### src/rtl/spwm_param_calc_pkg.sv
// Shared types and elaboration helpers for the SPWM parameter calculator.
// Rounding division is selected with SPWM_ROUND_EN.
package spwm_pkg;

   typedef enum logic [2:0] {
      IDLE,
      DIV1,
      DIV2,
      ZERO1,
      ZERO2,
      DONE
   } state_e;

   function automatic int unsigned quarter_of(input int unsigned pwm_hz);
      return pwm_hz / 4;
   endfunction

   function automatic int unsigned period_of(input int unsigned clk_hz,
                                             input int unsigned pwm_hz);
      return clk_hz / pwm_hz;
   endfunction

   // Clamp an unsigned value to the largest w-bit number.
   function automatic logic [31:0] sat_u(input logic [31:0] x,
                                         input int unsigned w);
      logic [31:0] lim;
      lim = (w >= 32) ? '1 : ((32'd1 << w) - 32'd1);
      return (x > lim) ? lim : x;
   endfunction

endpackage

### src/rtl/spwm_param_calc_if.sv
// Start/result bundle between frequency selector, calculator and generator.
// The calculator sits on the slave side.
interface spwm_param_calc_if #(
   parameter int unsigned FREC_W   = 8,
   parameter int unsigned CICLOS_W = 11,
   parameter int unsigned CTE_W    = 16
);
   logic                Start;
   logic [FREC_W-1:0]   Frec;
   logic                Busy;
   logic                Valid;
   logic                Err;
   logic [CICLOS_W-1:0] Ciclos_pwm;
   logic [CTE_W-1:0]    Cte;

   modport master (
      output Start, Frec,
      input  Busy, Valid, Err, Ciclos_pwm, Cte
   );

   modport slave (
      input  Start, Frec,
      output Busy, Valid, Err, Ciclos_pwm, Cte
   );
endinterface

### src/rtl/spwm_seq_div.sv
// Restoring divider, one quotient bit per clock, W clocks per division.
// Dividend carries one extra MSB so a rounding bias fits without widening W.
module spwm_seq_div #(
   parameter int unsigned W = 16
) (
   input  logic         clk_i,
   input  logic         rst_ni,
   input  logic         start_i,
   input  logic [W:0]   dividend_i,
   input  logic [W-1:0] divisor_i,
   output logic         done_o,
   output logic         dbz_o,
   output logic [W-1:0] quot_o
);
   localparam int unsigned CW = $clog2(W + 1);

   logic [W-1:0]  rem_q, rem_d;
   logic [W-1:0]  quo_q, quo_d;
   logic [CW-1:0] cnt_q, cnt_d;
   logic          act_q, act_d;
   logic [W:0]    trial;
   logic          ge;

   assign trial  = {rem_q, quo_q[W-1]};
   assign ge     = (trial >= {1'b0, divisor_i});
   assign quot_o = {quo_q[W-2:0], ge};
   assign done_o = act_q && (cnt_q == CW'(1));
   assign dbz_o  = act_q && (divisor_i == '0);

   always_comb begin
      rem_d = rem_q;
      quo_d = quo_q;
      cnt_d = cnt_q;
      act_d = act_q;
      if (start_i) begin
         // The extra MSB is always below the divisor, so it seeds the remainder.
         rem_d = {{(W-1){1'b0}}, dividend_i[W]};
         quo_d = dividend_i[W-1:0];
         cnt_d = CW'(W);
         act_d = 1'b1;
      end else if (act_q) begin
         rem_d = ge ? W'(trial - {1'b0, divisor_i}) : trial[W-1:0];
         quo_d = quot_o;
         cnt_d = cnt_q - CW'(1);
         act_d = (cnt_q != CW'(1));
      end
   end

   always_ff @(posedge clk_i) begin
      if (!rst_ni) begin
         rem_q <= '0;
         quo_q <= '0;
         cnt_q <= '0;
         act_q <= 1'b0;
      end else begin
         rem_q <= rem_d;
         quo_q <= quo_d;
         cnt_q <= cnt_d;
         act_q <= act_d;
      end
   end
endmodule

### src/rtl/spwm_param_calc.sv
// Computes carrier cycles per sine quarter and duty increment from Frec.
// Define SPWM_ROUND_EN for round-to-nearest division.
module spwm_param_calc
   import spwm_pkg::*;
#(
   parameter int unsigned CLK_HZ   = 50_000_000,
   parameter int unsigned PWM_HZ   = 5_000,
   parameter int unsigned FREC_W   = 8,
   parameter int unsigned CICLOS_W = 11,
   parameter int unsigned CTE_W    = 16,
   parameter int unsigned DIV_W    = 16
) (
   input  logic               Clk,
   input  logic               Rst_n,
   spwm_param_calc_if.slave   bus
);
   localparam int unsigned QUARTER = quarter_of(PWM_HZ);
   localparam int unsigned PERIOD  = period_of(CLK_HZ, PWM_HZ);
   localparam logic [DIV_W:0] QUARTER_V = (DIV_W+1)'(QUARTER);
   localparam logic [DIV_W:0] PERIOD_V  = (DIV_W+1)'(PERIOD);

   state_e              state_q, state_d;
   logic [FREC_W-1:0]   Frec_q, Frec_d;
   logic [CICLOS_W-1:0] Ciclos_q, Ciclos_d;
   logic [CICLOS_W-1:0] Cout_q, Cout_d;
   logic [CTE_W-1:0]    Cte_q, Cte_d;
   logic [CTE_W-1:0]    Tout_q, Tout_d;
   logic                Err_q, Err_d;
   logic                Valid_q, Valid_d;

   logic                div_start;
   logic                div_done;
   logic                div_dbz;
   logic [DIV_W:0]      div_dvd;
   logic [DIV_W-1:0]    div_dvs;
   logic [DIV_W-1:0]    div_quot;
   logic [DIV_W-1:0]    frec_ext;
   logic [CICLOS_W-1:0] ciclos_sat;
   logic [CTE_W-1:0]    cte_sat;

   assign frec_ext   = DIV_W'(bus.Frec);
   assign div_dvs    = (state_q == DIV2) ? DIV_W'(Ciclos_q) : DIV_W'(Frec_q);
   assign ciclos_sat = CICLOS_W'(sat_u(32'(div_quot), CICLOS_W));
   assign cte_sat    = CTE_W'(sat_u(32'(div_quot), CTE_W));

   assign bus.Busy       = (state_q != IDLE);
   assign bus.Valid      = Valid_q;
   assign bus.Err        = Err_q;
   assign bus.Ciclos_pwm = Cout_q;
   assign bus.Cte        = Tout_q;

   always_comb begin
      state_d   = state_q;
      Frec_d    = Frec_q;
      Ciclos_d  = Ciclos_q;
      Cte_d     = Cte_q;
      Cout_d    = Cout_q;
      Tout_d    = Tout_q;
      Err_d     = Err_q;
      Valid_d   = 1'b0;
      div_start = 1'b0;
      div_dvd   = '0;
      unique case (state_q)
         IDLE: begin
            if (bus.Start) begin
               Frec_d = bus.Frec;
               Err_d  = 1'b0;
               if (bus.Frec == '0) begin
                  state_d = ZERO1;
               end else begin
                  state_d   = DIV1;
                  div_start = 1'b1;
`ifdef SPWM_ROUND_EN
                  div_dvd = QUARTER_V + (DIV_W+1)'(frec_ext >> 1);
`else
                  div_dvd = QUARTER_V;
`endif
               end
            end
         end
         DIV1: begin
            if (div_done) begin
               Ciclos_d = ciclos_sat;
               Err_d    = Err_q | div_dbz;
               if (ciclos_sat == '0) begin
                  state_d = ZERO2;
               end else begin
                  // Second pass starts back-to-back on the fresh quotient.
                  state_d   = DIV2;
                  div_start = 1'b1;
`ifdef SPWM_ROUND_EN
                  div_dvd = PERIOD_V + (DIV_W+1)'(ciclos_sat >> 1);
`else
                  div_dvd = PERIOD_V;
`endif
               end
            end
         end
         DIV2: begin
            if (div_done) begin
               Cte_d   = cte_sat;
               Err_d   = Err_q | div_dbz;
               state_d = DONE;
            end
         end
         ZERO1: begin
            Ciclos_d = '0;
            Cte_d    = '0;
            Err_d    = 1'b1;
            state_d  = DONE;
         end
         ZERO2: begin
            Cte_d   = '0;
            Err_d   = 1'b1;
            state_d = DONE;
         end
         DONE: begin
            Cout_d  = Ciclos_q;
            Tout_d  = Cte_q;
            Valid_d = 1'b1;
            state_d = IDLE;
         end
         default: state_d = IDLE;
      endcase
   end

   always_ff @(posedge Clk) begin
      if (!Rst_n) begin
         state_q  <= IDLE;
         Frec_q   <= '0;
         Ciclos_q <= '0;
         Cte_q    <= '0;
         Cout_q   <= '0;
         Tout_q   <= '0;
         Err_q    <= 1'b0;
         Valid_q  <= 1'b0;
      end else begin
         state_q  <= state_d;
         Frec_q   <= Frec_d;
         Ciclos_q <= Ciclos_d;
         Cte_q    <= Cte_d;
         Cout_q   <= Cout_d;
         Tout_q   <= Tout_d;
         Err_q    <= Err_d;
         Valid_q  <= Valid_d;
      end
   end

   spwm_seq_div #(
      .W (DIV_W)
   ) u_div (
      .clk_i      (Clk),
      .rst_ni     (Rst_n),
      .start_i    (div_start),
      .dividend_i (div_dvd),
      .divisor_i  (div_dvs),
      .done_o     (div_done),
      .dbz_o      (div_dbz),
      .quot_o     (div_quot)
   );
endmodule

### src/flat_wrapper.sv
// flat-port wrapper written by rule: the top's interface ports become plain ports
module spwm_param_calc_flat import spwm_pkg::*;
#(
   parameter int unsigned CLK_HZ   = 50_000_000,
   parameter int unsigned PWM_HZ   = 5_000,
   parameter int unsigned FREC_W   = 8,
   parameter int unsigned CICLOS_W = 11,
   parameter int unsigned CTE_W    = 16,
   parameter int unsigned DIV_W    = 16
)
  (Clk, Rst_n, bus_Start, bus_Frec, bus_Busy, bus_Valid, bus_Err, bus_Ciclos_pwm, bus_Cte);
  spwm_param_calc_if #(.FREC_W(FREC_W), .CICLOS_W(CICLOS_W), .CTE_W(CTE_W)) bus_i ();
  input  logic Clk;
  input  logic Rst_n;
  input wire logic [$bits(bus_i.Start)-1:0] bus_Start;
  input wire logic [$bits(bus_i.Frec)-1:0] bus_Frec;
  output wire logic [$bits(bus_i.Busy)-1:0] bus_Busy;
  output wire logic [$bits(bus_i.Valid)-1:0] bus_Valid;
  output wire logic [$bits(bus_i.Err)-1:0] bus_Err;
  output wire logic [$bits(bus_i.Ciclos_pwm)-1:0] bus_Ciclos_pwm;
  output wire logic [$bits(bus_i.Cte)-1:0] bus_Cte;
  assign bus_i.Start = bus_Start;
  assign bus_i.Frec = bus_Frec;
  assign bus_Busy = bus_i.Busy;
  assign bus_Valid = bus_i.Valid;
  assign bus_Err = bus_i.Err;
  assign bus_Ciclos_pwm = bus_i.Ciclos_pwm;
  assign bus_Cte = bus_i.Cte;
  spwm_param_calc #(.CLK_HZ(CLK_HZ), .PWM_HZ(PWM_HZ), .FREC_W(FREC_W), .CICLOS_W(CICLOS_W), .CTE_W(CTE_W), .DIV_W(DIV_W)) u_core (.Clk(Clk), .Rst_n(Rst_n), .bus(bus_i));
endmodule
### config.mk
export PLATFORM = ihp-sg13g2
export DESIGN_NAME = spwm_param_calc_flat
export DESIGN_NICKNAME = d
export VERILOG_FILES = /design/src/rtl/spwm_param_calc_pkg.sv /design/src/rtl/spwm_param_calc_if.sv /design/src/rtl/spwm_seq_div.sv /design/src/rtl/spwm_param_calc.sv /design/src/flat_wrapper.sv
export SDC_FILE = /design/constraint.sdc
export NUM_CORES = 1
export LEC_CHECK = 0
export BUFFER_PORTS_ARGS = -buffer_cell sg13g2_buf_2
export CAP_MARGIN = 15
export CORE_UTILIZATION = 52
export DETAILED_ROUTE_END_ITERATION = 6
export PLACE_DENSITY = 0.79
export SLEW_MARGIN = 25
export SYNTH_ARGS = -nofsm -noshare
export SYNTH_HDL_FRONTEND = slang
export SYNTH_SLANG_ARGS = --single-unit
### constraint.sdc
create_clock -name Clk -period 5 [get_ports Clk]
set_input_delay 0.75 -clock Clk [delete_from_list [all_inputs] [get_ports Clk]]
set_output_delay 0.75 -clock Clk [all_outputs]
set_load 0.02 [all_outputs]
## After elaboration in Yosys (flattened, before gate mapping)

Index checks and enable logic that the tools add are counted.

- $add $sub $neg: 2
- $mul: 0
- Div/mod/pow operators: 0
- Order comparisons: 2
- Equal/unequal tests: 11
- Shift operators: 0
- Muxes and demuxes: 35
- Bitwise logic cells: 2
- Reduce and logical (&&, ||, !) cells: 19

Operator list:

| operator | number |
|---|---|
| two-way mux 16 bit | 4 |
| two-way mux 11 bit | 4 |
| two-way mux 17 bit | 2 |
| case mux 17 bit (2 select lines) | 1 |
| case mux 16 bit (2 select lines) | 1 |
| case mux 11 bit (2 select lines) | 1 |
| greater-or-equal comparator 17 x 11 -> 1 bit | 1 |
| greater-than comparator 16 x 11 -> 1 bit, second input constant | 1 |
| logical NOT 16 bit | 1 |
| subtractor 16 x 11 -> 16 bit | 1 |
| two-way mux 14 bit | 1 |
| two-way mux 3 bit | 4 |
| case mux 3 bit (4 select lines) | 1 |
| logical NOT 11 bit | 1 |
| two-way mux 1 bit | 11 |
| two-way mux 5 bit | 2 |
| logical NOT 8 bit | 1 |
| equality test 3 x 2 -> 1 bit, second input constant | 2 |
| equality test 3 bit, second input constant | 2 |
| inequality test 2 x 1 -> 1 bit, second input constant | 3 |
| AND reduction 2 bit | 3 |
| AND reduction 3 bit | 2 |
| nonzero test 2 bit | 3 |
| nonzero test 3 bit | 2 |
| 13 further kinds | 16 |

- Register bits after elaboration: 105
- Latch bits: 0
- RAM bits: 0
- Memory bits (read-only): 0
- Input bits: 11
- Output and inout port bits: 30
- Logic and storage cells: 85
- Memories kept: 0

## Longest topological paths before layout

- Depth after elaboration: 10
- Mapped depth: 14
- Mapped depth without buffers: 10

## Hierarchy

Synthesis repeated with hierarchy kept, for this count alone.

- Cell total of the unflattened synthesis: 740
- Area total of the unflattened synthesis: 11292.6 µm²

By module, submodules not included:

| module | times used | cells each | area each (µm²) | sequential area each (µm²) |
|---|---|---|---|---|
| spwm_param_calc | 1 | 348 | 6056.4 | 3282.2 |
| spwm_seq_div | 1 | 392 | 5236.3 | 1861.6 |

## Worst setup path before layout

Ideal clock, no wire load.

- Path type: register to register
- From: register u_core.state_q[1]
- To: register u_core.u_div.rem_q[13]
- Setup time: 0.127 ns
- Arrival time: 1.730 ns
- Setup slack: 3.142 ns
- Cell stages (with the launch flop): 14
- Path buffers: 3
- Cell sequence: dfrbpq_1 -> nor2b_2 -> buf_2 -> a21oi_1 -> nor4_2 -> o21ai_1 -> a221oi_1 -> buf_2 -> nor4_2 -> o21ai_1 -> and4_1 -> buf_4 -> nand2_2 -> o21ai_1

- Cells in the longest elaborated chain, start to end: 10
- Elaborated cells on any way between the ends: 14
- Those cells by class: 1 x add/sub; 2 x order compare; 2 x eq/ne; 6 x mux; 3 x reduce/logical

RTL lines:

| element | line | RTL |
|---|---|---|
| start, declared | spwm_param_calc.sv:22 | `state_e state_q, state_d;` |
| start signal, assigned | spwm_param_calc.sv:138 | `state_q <= state_d;` |
| equality test 3 x 2 -> 1 bit | spwm_param_calc.sv:42 | `assign div_dvs = (state_q == DIV2) ? DIV_W'(Ciclos_q) : DIV_W'(Frec_q);` |
| two-way mux 11 bit | spwm_param_calc.sv:42 |  |
| greater-or-equal comparator 17 x 11 -> 1 bit | spwm_seq_div.sv:25 | `assign ge = (trial >= {1'b0, divisor_i});` |
| greater-than comparator 16 x 11 -> 1 bit | spwm_param_calc_pkg.sv:28 | `return (x > lim) ? lim : x;` |
| two-way mux 11 bit | spwm_param_calc_pkg.sv:28 |  |
| logical NOT 11 bit | spwm_param_calc.sv:85 | `if (ciclos_sat == '0) begin` |
| two-way mux 1 bit | spwm_param_calc.sv:85 |  |
| two-way mux 1 bit | spwm_param_calc.sv:82 | `if (div_done) begin` |
| case mux 1 bit (2 select lines) | spwm_param_calc.sv:63 | `unique case (state_q)` |
| OR reduction 2 bit (no line) | n/a |  |
| end signal, assigned | spwm_seq_div.sv:56 | `rem_q <= rem_d;` |
| end, declared | spwm_seq_div.sv:17 | `logic [W-1:0] rem_q, rem_d;` |

Several ways; a longest one is shown, not always the timed one.
A chain may end at the register's enable or synchronous reset.

## Worst setup path after layout

- From: register u_core.state_q[1]
- To: register u_core.u_div.rem_q[1]

Same word-level chain as after synthesis.

==> summary.txt <==
Worst setup path
  • Origin of the critical flop-to-flop path: u_core.state_q[1]$_SDFFE_PN0P_
  • Worst reg2reg endpoint: u_core.u_div.rem_q[1]$_SDFFE_PP0P_
  • Worst endpoint required time: 5.16 ns
  • Crit start category: register
  • Critical Path Source: u_core.state_q[1]$_SDFFE_PN0P_
  • Worst-path fanout max: 8
  • CP max stage delay: 0.45 ns
  • Worst setup endpoint: u_core.u_div.rem_q[1]$_SDFFE_PP0P_
  • Cell breakdown of the critical path: nor2b_2 > buf_1 > a21oi_1 > nor4_2 > o21ai_1 > a221oi_1 > nor4_2 > o21ai_1 > nand4_1 > buf_1 > o21ai_1
  • Critical Path AT: 3.04 ns
  • CP endpoint kind: register
  • Worst path slowest cell: a221oi_1
  • R2R depth: 11
  • Critical path's most frequent cell: o21ai_1
  • FF-to-FF setup slack: 2.12 ns
  • Critical path type: reg -> reg

Run status
  • Violated checks: max-fanout violations
  • Status: finished with violations

GRT
  • GRT Util Overall: 8.923%
  • Metal4 usage: 0.3569%
  • Initial antenna violation count: 0
  • GR Util Metal3: 12.77%
  • Grt peak-use layer: Metal2
  • Overflow after GRT: 0
  • Largest net degree at the start of global routing: 17
  • Global-route wire length before repair: 33.14 mm
  • Metal2 Track Usage GR: 23.80%
  • Vias in the first global route: 5086

Routing
  • Starting DRT DRC Count: 369
  • Vias/cell: 6.203
  • Metal4 wire length: 1.360 mm
  • Total Wirelength: 20.44 mm
  • Antenna Nets Post-Route: 0
  • DR WL/cell: 24.36 um
  • First-pass DRT Iterations: 5
  • Metal2 WL: 10.97 mm
  • DR vias: 5204
  • Wire length on Metal3: 8.108 mm
  • Detailed-route DRC error count: 0

Place
  • HPWL after DPL: 15.86 mm
  • GPL Wtd Cong: 0.5126
  • Port bufs: 40

Yosys
  • Mux contribution to synthesized area: 5.284%
  • Xor/xnor cell area share of the yosys netlist: 3.136%
  • Mean post-synth cell area: 15.70 um^2
  • Sequential share of the synthesized area: 48.32%
  • Simple-Gate Fraction of Synth Area: 23.47%
  • Synthesis warning total: 1
  • Synth Flop Type: dfrbpq_1
  • Syn Inst Count: 678
  • Seq cells post-synth: 105
  • Synth cell types: 33
  • Post-synthesis compound-gate area fraction: 14.30%
  • Mapped cell area: 10650 um^2
  • Largest family of logic cells by synthesized area: simple AND/OR/NAND/NOR gates

CTS
  • Clk Latency, worst-skew pair: 0.29 ns
  • Post-CTS Repair Setup Buffers: 0
  • Hold-fix buffers, CTS: 0
  • Max H-tree Level: 4
  • Cts bufs inserted: 17
  • Post-CTS sizing: 0
  • CTS Buffer Depth: 2
  • Sink Count: 105
  • Root Buffer Master: buf_8
  • CTS tree: done
  • Worst-path clk slew: 0.03 ns

Final layout
  • Total Nets Final: 845
  • Most frequent cells in the layout: 105 x dfrbpq_1, 105 x tiehi, 64 x nor2_1, 53 x nand2_1, 50 x buf_1
  • Ant. Diodes: 0
  • Area delta synth->final: 17.18%
  • Share of cells above drive strength 1: 7.390%

STA
  • Worst Tran Pin Value: 0.5102 ns
  • Final clock skew: 0.008531 ns
  • Slew Viols, Final: 0
  • Final setup fails: 0
  • Post-route setup TNS: 0 ns
  • Min cycle time layout: 2.881 ns
  • Tcrit/Tclk final: 57.61%
  • Hold_ws: 0.2855 ns
  • Final-report hold violation count: 0
  • Fmax: 347.1 MHz
  • Slew HR: 79.65%
  • RSZ-0062 raised after global routing: no
  • Max-fanout violation count: 1

Floorplanning
  • Placeable Area: 19940 um^2
  • Die height: 178.1 um
  • Tapcells: 0
  • Site Rows: 37
  • Die ar.: 31720 um^2
  • Die Width: 178.1 um
  • Initial Util: 53.40%
  • I/O pins: 41

Run
  • Maxcap violations: 0

Pwr
  • Clk pwr share: 30.6%
  • Reg power frac: 51.7%
  • Leak pwr: 0.5308 uW
  • Max VDD drop: 2280 uV
  • Int Pwr: 1842 uW
  • Combinational power share: 17.7%
  • Switching power: 539.3 uW
  • PD cells: 190.9 nW/um^2
  • Sw frac: 22.65%

Hold path
  • Worst min-delay path class: reg -> reg
-- how the worst min path moves through the flow --
stage	start	end	depth (start not counted)
2_1_floorplan	u_core.u_div.rem_q[6]$_SDFFE_PP0P_	u_core.u_div.rem_q[6]$_SDFFE_PP0P_	2
3_3_place_gp	u_core.u_div.rem_q[6]$_SDFFE_PP0P_	u_core.u_div.rem_q[6]$_SDFFE_PP0P_	2
3_5_place_dp	u_core.u_div.rem_q[6]$_SDFFE_PP0P_	u_core.u_div.rem_q[6]$_SDFFE_PP0P_	2
4_1_cts	u_core.u_div.rem_q[6]$_SDFFE_PP0P_	u_core.u_div.rem_q[6]$_SDFFE_PP0P_	2
5_1_grt	u_core.u_div.rem_q[6]$_SDFFE_PP0P_	u_core.u_div.rem_q[6]$_SDFFE_PP0P_	2
6_report	u_core.u_div.rem_q[6]$_SDFFE_PP0P_	u_core.u_div.rem_q[6]$_SDFFE_PP0P_	2
-- kinds of logic (layout without fill, tap and decap cells) --
logic type	after synthesis	in the layout
AO/OA/AOI/OAI	153	153
XOR/XNOR	23	23
buffers and inverters	82	139
flip-flops	105	105
multiplexers	31	31
other	1	105
AND/OR/NAND/NOR	283	283
-- state kept, by name, summed over array words and instances (netlist names), 3 cells and up --
name                   cells
u_core.state_q             3
u_core.u_div.quo_q        16
u_core.bus.Ciclos_pwm     11
u_core.u_div.cnt_q         5
u_core.Cte_q              16
u_core.u_div.rem_q        16
u_core.Frec_q              8
u_core.Ciclos_q           11
u_core.bus.Cte            16
-- critical path, delay by kind of cell, from the launching register on --
| kind | cells | cell delay, ns |
|---|---|---|
| and+or+nand+nor | 4 | 0.94 |
| DFF | 1 | 0.22 |
| AOI/OAI and AO/OA | 5 | 1.14 |
| buffers and inverters | 2 | 0.42 |
-- power groups by stage --
stage          clock network (uW)  registers, uW  logic, uW
3_5_place_dp                    0           1240        410
3_3_place_gp                    0           1240        395
5_1_grt                       768           1240        465
6_report                      728           1230        422
4_1_cts                       739           1230        413
2_1_floorplan                   0           1220        333
-- stage by stage --
| step | total power (uW) | utilization [%] | cell area, um^2 | setup slack [ns] | cells |
|---|---|---|---|---|---|
| floorplan | 1556 | - | 11400 | 3.142 | 782 |
| global placement | 1636 | 58.62 | 11690 | 2.397 | 815 |
| detailed placement | 1651 | 58.62 | 11690 | 2.198 | 815 |
| CTS | 2383 | 62.57 | 12480 | 2.182 | 839 |
| global route | 2470 | 62.57 | 12480 | 1.870 | 839 |
| finish | 2382 | 62.57 | 12480 | 2.119 | 839 |
-- Yosys cell counts (2+ instances only) --
cell type	instances	area share [%]
a21o_1	6	0.72
a21oi_1	47	4.0
a221oi_1	6	0.82
a22oi_1	45	4.6
and2_1	39	3.3
and3_1	3	0.36
and4_1	4	0.55
buf_1	46	3.1
buf_2	10	0.85
dfrbpq_1	105	48
inv_1	24	1.2
mux2_1	31	5.3
nand2_1	53	3.6
nand2b_1	32	2.7
nand3_1	19	1.6
nand3b_1	4	0.48
nand4_1	11	1.1
nor2_1	64	4.4
nor2b_1	14	1.2
nor3_1	15	1.3
nor4_1	14	1.4
nor4_2	2	0.41
o21ai_1	49	4.2
or2_1	3	0.26
or4_1	3	0.41
xnor2_1	22	3.0
-- per-layer routing --
layer / vias to the layer above / part of all wire (%)
Metal5: - / 0
Metal4: 0 / 6.7
Metal1: 2648 / -
Metal3: 232 / 40
Metal2: 2324 / 54
-- area by class of cell --
class	instances	area (um^2)
repair buffers	90	725.8
multi-input cells	490	4919
clock buffers	17	749.3
clock inverters	7	38.10
inverters	25	137.9
fillers	1013	7463
flip-flops and latches	105	5144
tie cells	105	762.0
(Power assumes the default switching activity.)
